## src/rtl/key_press_conditioner.sv

```systemverilog
// key_press_conditioner: synchronise, debounce and one-hot encode DE1-SoC push buttons (optional KEY_ENTRY_TIMEOUT_EN adds entry_timeout)
module key_press_conditioner #(
    parameter int DEBOUNCE_CYCLES = 500000,
    parameter int TIMEOUT_CYCLES  = 250000000,
    parameter int KEY_ACTIVE_LOW  = 1
) (
    input  logic       clock,
    input  logic       reset,
    input  logic [3:0] key_raw,
    output logic [3:0] key_code,
    output logic       key_valid,
    output logic       chord_error,
    output logic       key_busy
`ifdef KEY_ENTRY_TIMEOUT_EN
    ,
    output logic       entry_timeout
`endif
);
    localparam int CW = $clog2(DEBOUNCE_CYCLES);
    localparam logic [CW-1:0] CNT_MAX = CW'(DEBOUNCE_CYCLES - 1);
    localparam logic [3:0] RAW_IDLE = (KEY_ACTIVE_LOW != 0) ? 4'hF : 4'h0;

    typedef enum logic [1:0] {IDLE, DEBOUNCE, HELD, RELEASE} state_t;

    state_t state, state_nxt;
    logic [3:0] sync1, sync2, p, pat, pat_nxt, code_nxt;
    logic [CW-1:0] cnt, cnt_nxt;
    logic accept, valid_nxt, chord_nxt;

    assign p = (KEY_ACTIVE_LOW != 0) ? ~sync2 : sync2;
    assign key_busy = state != IDLE;

    // two-flop synchroniser, reset to the released level
    always_ff @(posedge clock or posedge reset) begin
        if (reset) begin
            sync1 <= RAW_IDLE;
            sync2 <= RAW_IDLE;
        end else begin
            sync1 <= key_raw;
            sync2 <= sync1;
        end
    end

    // FSM state, pattern, counter and registered event outputs
    always_ff @(posedge clock or posedge reset) begin
        if (reset) begin
            state       <= IDLE;
            pat         <= '0;
            cnt         <= '0;
            key_code    <= '0;
            key_valid   <= 1'b0;
            chord_error <= 1'b0;
        end else begin
            state       <= state_nxt;
            pat         <= pat_nxt;
            cnt         <= cnt_nxt;
            key_code    <= code_nxt;
            key_valid   <= valid_nxt;
            chord_error <= chord_nxt;
        end
    end

    // next state: debounce presses, then require a stable release before re-arming
    always_comb begin
        state_nxt = state;
        pat_nxt   = pat;
        cnt_nxt   = cnt;
        case (state)
            IDLE: if (p != 4'h0) begin
                pat_nxt   = p;
                cnt_nxt   = '0;
                state_nxt = DEBOUNCE;
            end
            DEBOUNCE: if (p == 4'h0) state_nxt = IDLE;
                else if (p != pat) begin
                    pat_nxt = p;
                    cnt_nxt = '0;
                end
                else if (cnt == CNT_MAX) state_nxt = HELD;
                else cnt_nxt = cnt + 1'b1;
            HELD: if (p == 4'h0) begin
                cnt_nxt   = '0;
                state_nxt = RELEASE;
            end
            RELEASE: if (p != 4'h0) state_nxt = HELD;
                else if (cnt == CNT_MAX) state_nxt = IDLE;
                else cnt_nxt = cnt + 1'b1;
            default: state_nxt = IDLE;
        endcase
    end

    // outputs: a stable pattern yields a key event if one-hot, otherwise a chord error
    always_comb begin
        accept    = (state == DEBOUNCE) && (p == pat) && (cnt == CNT_MAX);
        valid_nxt = accept && $onehot(pat);
        chord_nxt = accept && !$onehot(pat);
        code_nxt  = valid_nxt ? pat : key_code;
    end

`ifdef KEY_ENTRY_TIMEOUT_EN
    localparam int TW = $clog2(TIMEOUT_CYCLES);
    localparam logic [TW-1:0] TMO_MAX = TW'(TIMEOUT_CYCLES - 1);

    logic [TW-1:0] tcnt;
    logic armed;

    // inactivity window restarted by every accepted key, cancelled by a chord
    always_ff @(posedge clock or posedge reset) begin
        if (reset) begin
            tcnt          <= '0;
            armed         <= 1'b0;
            entry_timeout <= 1'b0;
        end else begin
            entry_timeout <= 1'b0;
            if (valid_nxt || chord_nxt) begin
                tcnt  <= '0;
                armed <= valid_nxt;
            end else if (armed) begin
                if (tcnt == TMO_MAX) begin
                    entry_timeout <= 1'b1;
                    armed         <= 1'b0;
                end else tcnt <= tcnt + 1'b1;
            end
        end
    end
`endif
endmodule

```

## config.mk

```make
export PLATFORM = ihp-sg13g2
export DESIGN_NAME = key_press_conditioner
export DESIGN_NICKNAME = d
export VERILOG_FILES = /design/src/rtl/key_press_conditioner.sv
export SDC_FILE = /design/constraint.sdc
export NUM_CORES = 1
export LEC_CHECK = 0
export BUFFER_PORTS_ARGS = -buffer_cell sg13g2_buf_2
export CORE_MARGIN = 24
export CORE_UTILIZATION = 55
export DETAILED_ROUTE_END_ITERATION = 16
export GPL_TIMING_DRIVEN = 0
export PLACE_DENSITY = 0.76
export SLEW_MARGIN = 5
export SYNTH_ARGS = -nofsm -noshare
export SYNTH_HDL_FRONTEND = slang
export SYNTH_SLANG_ARGS = --single-unit
```

## constraint.sdc

```tcl
create_clock -name clock -period 2.95 [get_ports clock]
set_clock_uncertainty 0.15 [all_clocks]
set_input_delay 0.59 -clock clock [delete_from_list [all_inputs] [get_ports clock]]
set_output_delay 0.59 -clock clock [all_outputs]
set_load 0.02 [all_outputs]
```

==> qor_table.md, run 1 <==
| Stage | Result | This run |
|---|---|---|
| status | Outcome | finished, final reports clean |
| hold path | Hold Path Stages | 0 |
| power and ir drop | Switch share | 14.2% |
| global routing | Metal4 track demand over resource | 0% |
| timing | Final critical-path required period | 1780 ps |
| route | Drt first-iter violations | 55 |
| cts | CTS tree | built |
| global routing | Vias in the first global route | 1456 |
| cts | Number of buffers inserted by post-CTS setup repair | 0 |
| synth | Share of the synthesized area in the top cell type | 54.8% |
| route | Via density | 6.46 |
| hold path | Hold Path Origin | sync1[1] |
| cts | Total number of clock tree sinks | 39 |
| floorplanning | DIE WIDTH | 128 µm |
| power and ir drop | Highest ir drop seen on vdd | 1580 µV |
| critical path | Critical register-to-register path startpoint | sync2[3] |
| synth | Sequential share of the synthesized area | 54.8% |
| timing | Setup TNS after final layout | 0 ps |
| global routing | GR Layer Usage Metal2 | 13.4% |
| global routing | Global routing usage on Metal3 | 7.38% |
| timing | Upper clock frequency limit | 562 MHz |
| route | Total DRC errors in the routed layout | 0 |
| run | Maximum Capacitance Violations | 0 |
| hold path | Sink of the worst hold path | sync2[1] |
| power and ir drop | Overall power after layout | 0.984 mW |
| critical path | Largest fanout of any net on the critical path | 8 |
| synth | Syn Std Cell Area | 3490 µm² |
| global routing | Wire length of the first global-routing pass | 9.03 mm |
| floorplanning | Initial core utilization | 58.2% |
| timing | Actual transition at the worst max-transition pin | 418 ps |
| global routing | Overflow after GRT | 0 |
| synth | Top cells by area, synth | sg13g2_dfrbpq_1 55%, sg13g2_xnor2_1 5.4%, sg13g2_mux2_1 4.2% |
| cts | Maximum clock path buffer count | 2 |
| place | # port buffers | 12 |
| cts | Count of hold buffers inserted by post-cts repair | 0 |
| critical path | Endpoint class of the critical path | flip-flop |
| cts | TritonCTS Buffers | 9 |
| global routing | Number of antenna violations at the first check in global routing | 0 |
| global routing | GR Util All Layers | 5.03% |
| critical path | Number of cells on the worst reg-to-reg path | 6 |
| synth | Number of standard cells after synthesis | 187 |
| cts | Clock transition time at the flip-flop clock pins of the worst setup and hold paths | 40 ps |
| timing | Max-slew headroom at the worst pin | 83.3% |
| route | Average wire length per cell after detail routing | 24.3 µm |
| power and ir drop | Clock share of power | 22.8% |
| cts | Clock root buffer | sg13g2_buf_4 |
| route | Final Routed Wirelength | 5.36 mm |
| critical path | Register-to-register path setup slack | 1170 ps |
| synth | Synth cell types | 30 |
| critical path | CP Data Required Time | 2900 ps |
| final layout | Count of placed standard cells in the final layout, fillers left out | 221 |
| final layout | Proportion of layout cells with a drive suffix above 1 | 13.1% |
| timing | Max-slew violation total from the final report | 0 |
| route | Total Metal3 wirelength after detailed routing | 2.26 mm |
| timing | Final worst-path cycle share | 60.4% |
| global routing | Busiest layer in global routing | Metal2 |
| floorplanning | TAP cells | 0 |
| power and ir drop | Net switching power of the design | 0.140 mW |
| floorplanning | DIE HEIGHT | 128 µm |
| route | Detail Route Metal4 WL | 121 µm |
| floorplanning | Placement row count | 20 |
| synth | Flip-flop and latch count after synthesis | 39 |
| synth | Synthesized area per cell | 18.6 µm² |
| timing | Unrepaired setup endpoints after global routing | no |
| final layout | Total inserted antenna cells | 0 |
| power and ir drop | Power density over cell area | 258 nW/µm² |
| floorplanning | IO Count | 13 |
| synth | Dominant cell type by area after synthesis | sg13g2_dfrbpq_1 |
| cts | CTS HTree Levels | 3 |
| global routing | Largest net degree at the start of global routing | 9 |
| final layout | Number of nets in the layout | 228 |
| power and ir drop | Combinational fraction of design power | 3.8% |
| critical path | Kind of start point of the critical path | flip-flop |
| route | Routed via count | 1427 |
| final layout | Area growth syn-to-layout | 9.53% |
| critical path | Arrival time at the worst endpoint | 1730 ps |
| synth | Synth Net Count | 193 |
| power and ir drop | Power share of the sequential group | 73.4% |
| synth | Warnings from Yosys | 1 |
| route | Antenna Violating Nets Remaining | 0 |
| place | Detailed placement HPWL | 4.13 mm |
| timing | Pins over their fanout limit | 0 |
| route | Metal2 wire length | 2.98 mm |
| place | Global placement routability congestion | 0.513 |
| floorplanning | Total Die Area | 16300 µm² |
| hold path | Worst min-delay path class | flip-flop to flip-flop |
| place | Inst Count DP | 211 |
| critical path | Start-to-end type of the worst setup path | flip-flop to flip-flop |
| timing | Final number of hold-violating endpoints | 0 |
| cts | CTS-repair resized insts | 0 |
| power and ir drop | Int Pwr | 0.844 mW |
| timing | Final setup viols | 0 |
| power and ir drop | Leak | 153 nW |
| floorplanning | Area inside the core boundary | 5990 µm² |
| critical path | Destination of the worst register-to-register timing path | cnt[15] |
| route | Detailed-router iteration count before antenna repair | 6 |
| cts | Later-pin clock latency in the skew report | 220 ps |
-- cell usage in the layout, fill, tap and decap left out --
master	n
sg13g2_a21o_1	1
sg13g2_nor2_1	20
sg13g2_a21oi_1	6
sg13g2_xnor2_1	13
sg13g2_dfrbpq_1	39
sg13g2_nor3_1	7
sg13g2_nor2b_1	2
sg13g2_nor4_1	6
sg13g2_or2_2	1
sg13g2_inv_1	14
sg13g2_mux2_1	8
sg13g2_buf_8	1
sg13g2_or3_1	1
sg13g2_mux2_2	1
sg13g2_nor4_2	2
sg13g2_buf_2	12
sg13g2_nand4_1	9
sg13g2_buf_4	12
sg13g2_nand2b_1	1
sg13g2_or2_1	2
sg13g2_xor2_1	6
sg13g2_nand3_1	7
sg13g2_nand3b_1	1
sg13g2_a22oi_1	2
sg13g2_and2_1	6
sg13g2_nand2_1	5
sg13g2_buf_1	13
sg13g2_o21ai_1	14
sg13g2_and3_1	5
sg13g2_or4_1	1
sg13g2_and4_1	3
-- cell families (layout without fill, tap and decap cells) --
| kind of cell | Yosys count | count (layout) | synth area share [%] |
|---|---|---|---|
| simple gates | 79 | 79 | 22.2 |
| buf+inv | 18 | 52 | 4.16 |
| mux | 9 | 9 | 4.74 |
| compound gates | 23 | 23 | 6.19 |
| flops | 39 | 39 | 54.8 |
| xor+xnor | 19 | 19 | 7.91 |
-- flip-flops by register name, indices dropped and copies added (netlist names) --
signal / count
chord_error: 1
cnt: 19
key_code: 4
key_valid: 1
pat: 4
state: 2
sync1: 4
sync2: 4
-- critical path, stage by stage (launching register included) --
cell and delay [ps]:
sg13g2_dfrbpq_1 210, sg13g2_nor4_2 360, sg13g2_xnor2_1 170, sg13g2_o21ai_1 330
sg13g2_buf_1 180, sg13g2_buf_1 180, sg13g2_nor2_1 80
-- power by group through the flow --
stage	Combinational, mW	Clock [mW]	Sequential, mW
global route	0.0416	0.254	0.723
finish	0.0374	0.224	0.723
floorplan	0.0255	0	0.729
global placement	0.0325	0	0.731
CTS	0.0376	0.232	0.722
detailed placement	0.0374	0	0.731
-- cell usage after synthesis (all sizes together) --
library cell / count
xnor2: 13
or2: 3
nor2: 20
or4: 1
nand2: 5
nand2b: 1
a22oi: 2
nand3b: 1
mux2: 9
nand4: 9
dfrbpq: 39
nor4: 8
nor3: 7
nand3: 7
and3: 5
and2: 6
o21ai: 14
buf: 5
a21o: 1
or3: 1
and4: 3
inv: 13
a21oi: 6
xor2: 6
nor2b: 2
-- area by class of cell --
cell class                      count  area [µm²]
Multi-Input combinational cell    130        1430
Clock buffer                        9         131
Buffer                              5        74.4
Clock inverter                      1        5.44
Timing Repair Buffer               24         196
Sequential cell                    39        1910
Fill cell                         305        2170
Inverter                           13        70.8
-- layer usage --
layer	part of all wire, %	up-vias
Metal5	0	-
Metal3	42	29
Metal2	56	641
Metal4	2.3	0
Metal1	-	757
-- stage by stage --
step / utilization, % / setup slack [ps] / hold slack, ps / cell area, µm²
final: 63.8 / 1170 / 44.7 / 3820
after global routing: 63.8 / 954 / 48.8 / 3820
after CTS: 63.8 / 1160 / 45.2 / 3820
after detailed placement: 61.5 / 1180 / 36.8 / 3680
after global placement: 60.0 / 1050 / 34.6 / 3590
after floorplan: - / 1320 / 33.6 / 3490
-- how the worst max path moves through the flow --
stage / end / slack [ps] / cells past startpoint / startpoint
finish: cnt[15] / 1170 / 6 / sync2[3]
global route: cnt[15] / 950 / 6 / sync2[3]
CTS: cnt[15] / 1160 / 6 / sync2[3]
detailed placement: cnt[15] / 1180 / 6 / sync2[3]
global placement: cnt[2] / 1050 / 2 / reset
floorplan: chord_error / 1320 / 1 / reset
Note: power is estimated with default switching activity, not from simulation.
==> run 2, diff against run 1 <==
clock period = 1.85 ns   (was 2.95 ns; I/O delays follow)
==> qor_table.md, run 2 (synthesis results as in run 1) <==
| Stage | Result | This run | vs previous |
|---|---|---|---|
| timing | Pins over their fanout limit | 0 | unchanged |
| route | Via density | 6.38 | was 6.46 |
| timing | Final worst-path cycle share | 91.7% | was 60.4% |
| floorplanning | DIE HEIGHT | 128 µm | unchanged |
| final layout | Number of nets in the layout | 230 | was 228 |
| final layout | Flip-flop count of the largest register, all copies and words added | 19 | unchanged |
| timing | Final critical-path required period | 1700 ps | was 1780 ps |
| timing | Setup TNS after final layout | 0 ps | unchanged |
| global routing | Vias in the first global route | 1456 | unchanged |
| route | Total DRC errors in the routed layout | 0 | unchanged |
| cts | CTS-repair resized insts | 0 | unchanged |
| critical path | Kind of start point of the critical path | flip-flop | unchanged |
| place | Global placement routability congestion | 0.513 | unchanged |
| floorplanning | TAP cells | 0 | unchanged |
| floorplanning | IO Count | 13 | unchanged |
| place | Detailed placement HPWL | 4.13 mm | unchanged |
| power and ir drop | Overall power after layout | 1.57 mW | was 0.984 mW |
| final layout | Most flop-heavy register | cnt | unchanged |
| critical path | Endpoint class of the critical path | flip-flop | unchanged |
| critical path | CP Data Required Time | 1800 ps | was 2900 ps |
| floorplanning | Area inside the core boundary | 5990 µm² | unchanged |
| critical path | Start-to-end type of the worst setup path | flip-flop to flip-flop | unchanged |
| cts | Total number of clock tree sinks | 39 | unchanged |
| hold path | Worst min-delay path class | flip-flop to flip-flop | unchanged |
| cts | TritonCTS Buffers | 9 | unchanged |
| critical path | Register-to-register path setup slack | 150 ps | was 1170 ps |
| power and ir drop | Highest ir drop seen on vdd | 1860 µV | was 1580 µV |
| cts | Later-pin clock latency in the skew report | 220 ps | about the same |
| final layout | Highest-count cells in the layout ignoring fill and taps | 39 x sg13g2_dfrbpq_1, 20 x sg13g2_nor2_1, 15 x sg13g2_buf_1 | was 39 x sg13g2_dfrbpq_1, 20 x sg13g2_nor2_1, 14 x sg13g2_inv_1, 14 x sg13g2_o21ai_1 |
| cts | CTS HTree Levels | 3 | unchanged |
| final layout | Area growth syn-to-layout | 9.94% | was 9.53% |
| critical path | Largest fanout of any net on the critical path | 8 | unchanged |
| global routing | Number of antenna violations at the first check in global routing | 0 | unchanged |
| floorplanning | DIE WIDTH | 128 µm | unchanged |
| timing | Final setup viols | 0 | unchanged |
| final layout | Total inserted antenna cells | 0 | unchanged |
| cts | Clock root buffer | sg13g2_buf_4 | unchanged |
| place | # port buffers | 12 | unchanged |
| run | Maximum Capacitance Violations | 0 | unchanged |
| route | Detailed-router iteration count before antenna repair | 4 | was 6 |
| floorplanning | Initial core utilization | 58.2% | unchanged |
| cts | Maximum clock path buffer count | 2 | unchanged |
| route | Antenna Violating Nets Remaining | 0 | unchanged |
| power and ir drop | Power density over cell area | 410 nW/µm² | was 258 nW/µm² |
| timing | Final number of hold-violating endpoints | 0 | unchanged |
| timing | Max-slew headroom at the worst pin | 83.2% | was 83.3% |
| cts | Clock transition time at the flip-flop clock pins of the worst setup and hold paths | 40 ps | about the same |
| status | Outcome | finished, final reports clean | unchanged |
| place | Area post-placement | 3680 µm² | unchanged |
| global routing | Largest net degree at the start of global routing | 9 | unchanged |
| global routing | Wire length of the first global-routing pass | 9.03 mm | unchanged |
| route | Final Routed Wirelength | 5.38 mm | was 5.36 mm |
| route | Routed via count | 1423 | was 1427 |
| global routing | Overflow after GRT | 0 | unchanged |
| cts | CTS tree | built | unchanged |
| final layout | Proportion of layout cells with a drive suffix above 1 | 13.0% | was 13.1% |
| route | Drt first-iter violations | 53 | was 55 |
| floorplanning | Total Die Area | 16300 µm² | unchanged |
| critical path | Arrival time at the worst endpoint | 1650 ps | was 1730 ps |
| floorplanning | Placement row count | 20 | unchanged |
| final layout | Final core utilization | 64.0% | was 63.8% |
| timing | Upper clock frequency limit | 589 MHz | was 562 MHz |
| power and ir drop | Leak | 153 nW | about the same |
| route | Average wire length per cell after detail routing | 24.1 µm | was 24.3 µm |
| global routing | GR Util All Layers | 5.03% | unchanged |
| final layout | Post-route cell area | 3830 µm² | was 3820 µm² |
| final layout | Most common cell after layout, fill and taps aside | sg13g2_dfrbpq_1 | unchanged |
| timing | Max-slew violation total from the final report | 0 | unchanged |
| timing | Actual transition at the worst max-transition pin | 421 ps | was 418 ps |
==> run 2: final timing paths <==
path | startpoint | end | cells past startpoint
max | sync2[2] | cnt[5] | 5
max in group asynchronous | reset | chord_error | 5
min | sync1[2] | sync2[2] | 0
min reg2reg | sync1[2] | sync2[2] | 0
min in group asynchronous | reset | cnt[4] | 3
max reg2reg | sync2[2] | cnt[5] | 5
==> run 2: metal layers <==
layer	global-route usage, %	wire, µm	up-vias	share of wire [%]
Metal1	-	-	758	-
Metal2	13.4	3010	629	56
Metal3	7.38	2230	36	41
Metal4	0	147	0	2.7
Metal5	0	0	-	0
==> run 2: cell type report <==
type	count	area, µm²
Fill cell	300	2160
Sequential cell	39	1910
Multi-Input combinational cell	130	1430
Timing Repair Buffer	26	210
Clock buffer	9	131
Buffer	5	74.4
Inverter	13	70.8
Clock inverter	1	5.44
==> run 2: report_power, final <==
group | internal, mW | switching [mW]
Combinational | 0.0243 | 0.0369
Clock | 0.179 | 0.176
Sequential | 1.14 | 0.00904
Total | 1.35 | 0.222
==> run 2: metrics by stage <==
| step | std cells | setup WS, ps | hold WS (ps) |
|---|---|---|---|
| after floorplan | 187 | 424 | 33.6 |
| after global placement | 199 | 170 | 34.6 |
| after global routing | 223 | -1.52 | 48.8 |
| after detailed placement | 211 | 75.3 | 36.8 |
| final | 223 | 153 | 44.7 |
| after CTS | 221 | 57.6 | 45.2 |
==> run 2: critical path, stage by stage, from the launching register on <==
cell and delay [ps]:
sg13g2_dfrbpq_1 200, sg13g2_nor4_2 370, sg13g2_xnor2_1 410, sg13g2_and3_1 230, sg13g2_nand4_1 130, sg13g2_a21oi_1 80
==> run 2: what timing repair did <==
action,CTS,global route
hold endpoints to repair,0,0
hold buffers,0,0
endpoints found under the setup margin,0,9
setup buffers,0,2
==> run 3, diff against run 2 <==
PLACE_DENSITY = 0.74   (was 0.76)
==> qor_table.md, run 3 (synthesis results as in run 1) <==
| Stage | Result | This run | vs previous |
|---|---|---|---|
| status | Outcome | finished, final reports clean | unchanged |
| power and ir drop | Switch share | 14.1% | was 14.2% |
| global routing | GR Util All Layers | 5.00% | was 5.03% |
| place | Detailed placement HPWL | 4.06 mm | was 4.13 mm |
| route | Via density | 6.47 | was 6.38 |
| cts | CTS HTree Levels | 3 | unchanged |
| timing | Max-slew violation total from the final report | 0 | unchanged |
| run | Maximum Capacitance Violations | 0 | unchanged |
| cts | Maximum clock path buffer count | 2 | unchanged |
| critical path | CP Data Required Time | 1800 ps | about the same |
| place | Inst Count DP | 210 | was 211 |
| global routing | Overflow after GRT | 0 | unchanged |
| final layout | Number of nets in the layout | 229 | was 230 |
| final layout | Total inserted antenna cells | 0 | unchanged |
| cts | CTS tree | built | unchanged |
| final layout | Post-route cell area | 3820 µm² | was 3830 µm² |
| critical path | Peak per-stage delay on the critical path | 430 ps | was 410 ps |
| critical path | Crit. Startpoint | sync2[3] | was sync2[2] |
| timing | Final setup viols | 0 | unchanged |
| floorplanning | Initial core utilization | 58.2% | unchanged |
| route | Total DRC errors in the routed layout | 0 | unchanged |
| global routing | Vias in the first global route | 1463 | was 1456 |
| final layout | Area growth syn-to-layout | 9.73% | was 9.94% |
| place | # port buffers | 12 | unchanged |
| critical path | Largest fanout of any net on the critical path | 8 | unchanged |
| power and ir drop | Overall power after layout | 1.57 mW | about the same |
| cts | Later-pin clock latency in the skew report | 220 ps | about the same |
| power and ir drop | Power density over cell area | 410 nW/µm² | about the same |
| route | Average wire length per cell after detail routing | 23.7 µm | was 24.1 µm |
| critical path | Critical register-to-register path startpoint | sync2[3] | was sync2[2] |
| floorplanning | Placement row count | 20 | unchanged |
| power and ir drop | Power share of the sequential group | 73.5% | was 73.4% |
| power and ir drop | Highest ir drop seen on vdd | 1550 µV | was 1860 µV |
| timing | Final critical-path required period | 1700 ps | about the same |
| critical path | Slowest library cell on the worst path | sg13g2_xnor2_1 | unchanged |
| route | Detailed-router iteration count before antenna repair | 4 | unchanged |
| global routing | Largest net degree at the start of global routing | 9 | unchanged |
| cts | Clock root buffer | sg13g2_buf_4 | unchanged |
| route | Drt first-iter violations | 90 | was 53 |
| floorplanning | TAP cells | 0 | unchanged |
| hold path | Hold Path Stages | 0 | unchanged |
| cts | Clock transition time at the flip-flop clock pins of the worst setup and hold paths | 40 ps | about the same |
| place | Global placement routability congestion | 0.512 | was 0.513 |
| floorplanning | DIE WIDTH | 128 µm | unchanged |
| final layout | Most common cell after layout, fill and taps aside | sg13g2_dfrbpq_1 | unchanged |
| hold path | Hold Path Origin | sync1[0] | was sync1[2] |
| power and ir drop | Net switching power of the design | 0.221 mW | was 0.222 mW |
| critical path | Kind of start point of the critical path | flip-flop | unchanged |
| final layout | Highest-count cells in the layout ignoring fill and taps | 39 x sg13g2_dfrbpq_1, 20 x sg13g2_nor2_1, 14 x sg13g2_inv_1, 14 x sg13g2_o21ai_1, 14 x sg13g2_buf_1 | was 39 x sg13g2_dfrbpq_1, 20 x sg13g2_nor2_1, 15 x sg13g2_buf_1 |
| critical path | Critical Path Stages | 5 | unchanged |
| floorplanning | Area inside the core boundary | 5990 µm² | unchanged |
| cts | Total number of clock tree sinks | 39 | unchanged |
| global routing | Wire length of the first global-routing pass | 8.91 mm | was 9.03 mm |
| power and ir drop | Leak | 154 nW | was 153 nW |
| timing | Upper clock frequency limit | 587 MHz | was 589 MHz |
| timing | Setup TNS after final layout | 0 ps | unchanged |
| route | Antenna Violating Nets Remaining | 0 | unchanged |
| global routing | Number of antenna violations at the first check in global routing | 0 | unchanged |
| timing | Final number of hold-violating endpoints | 0 | unchanged |
| timing | Max-slew headroom at the worst pin | 82.7% | was 83.2% |
| final layout | Most flop-heavy register | cnt | unchanged |
| critical path | WP buf/inv | 0 | unchanged |
| power and ir drop | Combinational fraction of design power | 3.9% | about the same |
| place | Area post-placement | 3670 µm² | was 3680 µm² |
| cts | TritonCTS Buffers | 9 | unchanged |
| critical path | Number of cells on the worst reg-to-reg path | 5 | unchanged |
| timing | Pins over their fanout limit | 0 | unchanged |
| route | Routed via count | 1436 | was 1423 |
| critical path | Endpoint class of the critical path | flip-flop | unchanged |
| critical path | Start-to-end type of the worst setup path | flip-flop to flip-flop | unchanged |
| hold path | Worst min-delay path class | flip-flop to flip-flop | unchanged |
| final layout | Count of placed standard cells in the final layout, fillers left out | 222 | was 223 |
| power and ir drop | Clock share of power | 22.6% | was 22.7% |
| floorplanning | IO Count | 13 | unchanged |
| route | Final Routed Wirelength | 5.26 mm | was 5.38 mm |
| critical path | Arrival time at the worst endpoint | 1650 ps | about the same |
| timing | Final worst-path cycle share | 92.1% | was 91.7% |
| floorplanning | Total Die Area | 16300 µm² | unchanged |
| cts | CTS-repair resized insts | 0 | unchanged |
| critical path | Worst path cell trace | nor4_2 > xnor2_1 > and3_1 > nand4_1 > a21oi_1 | unchanged |
| floorplanning | DIE HEIGHT | 128 µm | unchanged |
| timing | Actual transition at the worst max-transition pin | 435 ps | was 421 ps |
| final layout | Flip-flop count of the largest register, all copies and words added | 19 | unchanged |
| power and ir drop | Int Pwr | 1.35 mW | about the same |
| critical path | Critical path's top delay family | simple AND/OR/NAND/NOR gates | unchanged |
| timing | Unrepaired setup endpoints after global routing | no |  |
| final layout | Proportion of layout cells with a drive suffix above 1 | 13.1% | was 13.0% |
-- run 3: power by group through the flow --
stage	clock network, mW	logic, mW	registers (mW)
6_report	0.355	0.0609	1.15
5_1_grt	0.399	0.0667	1.15
4_1_cts	0.364	0.0595	1.15
3_5_place_dp	0	0.0592	1.16
3_3_place_gp	0	0.0517	1.17
2_1_floorplan	0	0.0406	1.16
-- run 3: final timing paths --
kind	to	slack, ps
min reg2reg	sync2[0]	50
min in group asynchronous	cnt[4]	430
max	cnt[5]	150
max in group asynchronous	chord_error	550
min	sync2[0]	50
max reg2reg	cnt[5]	150
-- run 3: cell type report --
cell class	count	area, µm²
multi-input combinational	130	1430
buffer	5	74.4
clock inverter	1	5.44
clock buffer	9	131
sequential	39	1910
fill	306	2160
timing repair buffer	25	203
inverter	13	70.8
-- run 3: what timing repair did --
item                                    in CTS  in global routing
setup buffers                                0                  2
hold buffers                                 0                  0
endpoints found under the setup margin       0                  8
-- run 3: per-stage QoR --
step	worst slack [ps]	hold slack, ps	util [%]
4_1_cts	120	44.3	63.6
5_1_grt	9.57	47.5	63.9
6_report	146	45.5	63.9
3_5_place_dp	138	35.0	61.4
2_1_floorplan	424	33.6	-
3_3_place_gp	180	34.5	60.0
-- run 3: routing by layer --
| layer | up-vias | wire length, µm | global-route usage, % | share of wire (%) |
|---|---|---|---|---|
| Metal1 | 755 | - | - | - |
| Metal2 | 642 | 2760 | 13.4 | 52 |
| Metal3 | 39 | 2250 | 7.29 | 43 |
| Metal4 | 0 | 244 | 0 | 4.6 |
| Metal5 | - | 0 | 0 | 0 |
-- run 3: worst reg2reg max path, delay by kind of cell (launching register included) --
family,cells,stage delay [ps]
compound gates,1,90
xor+xnor,1,430
simple gates,3,700
flops,1,210
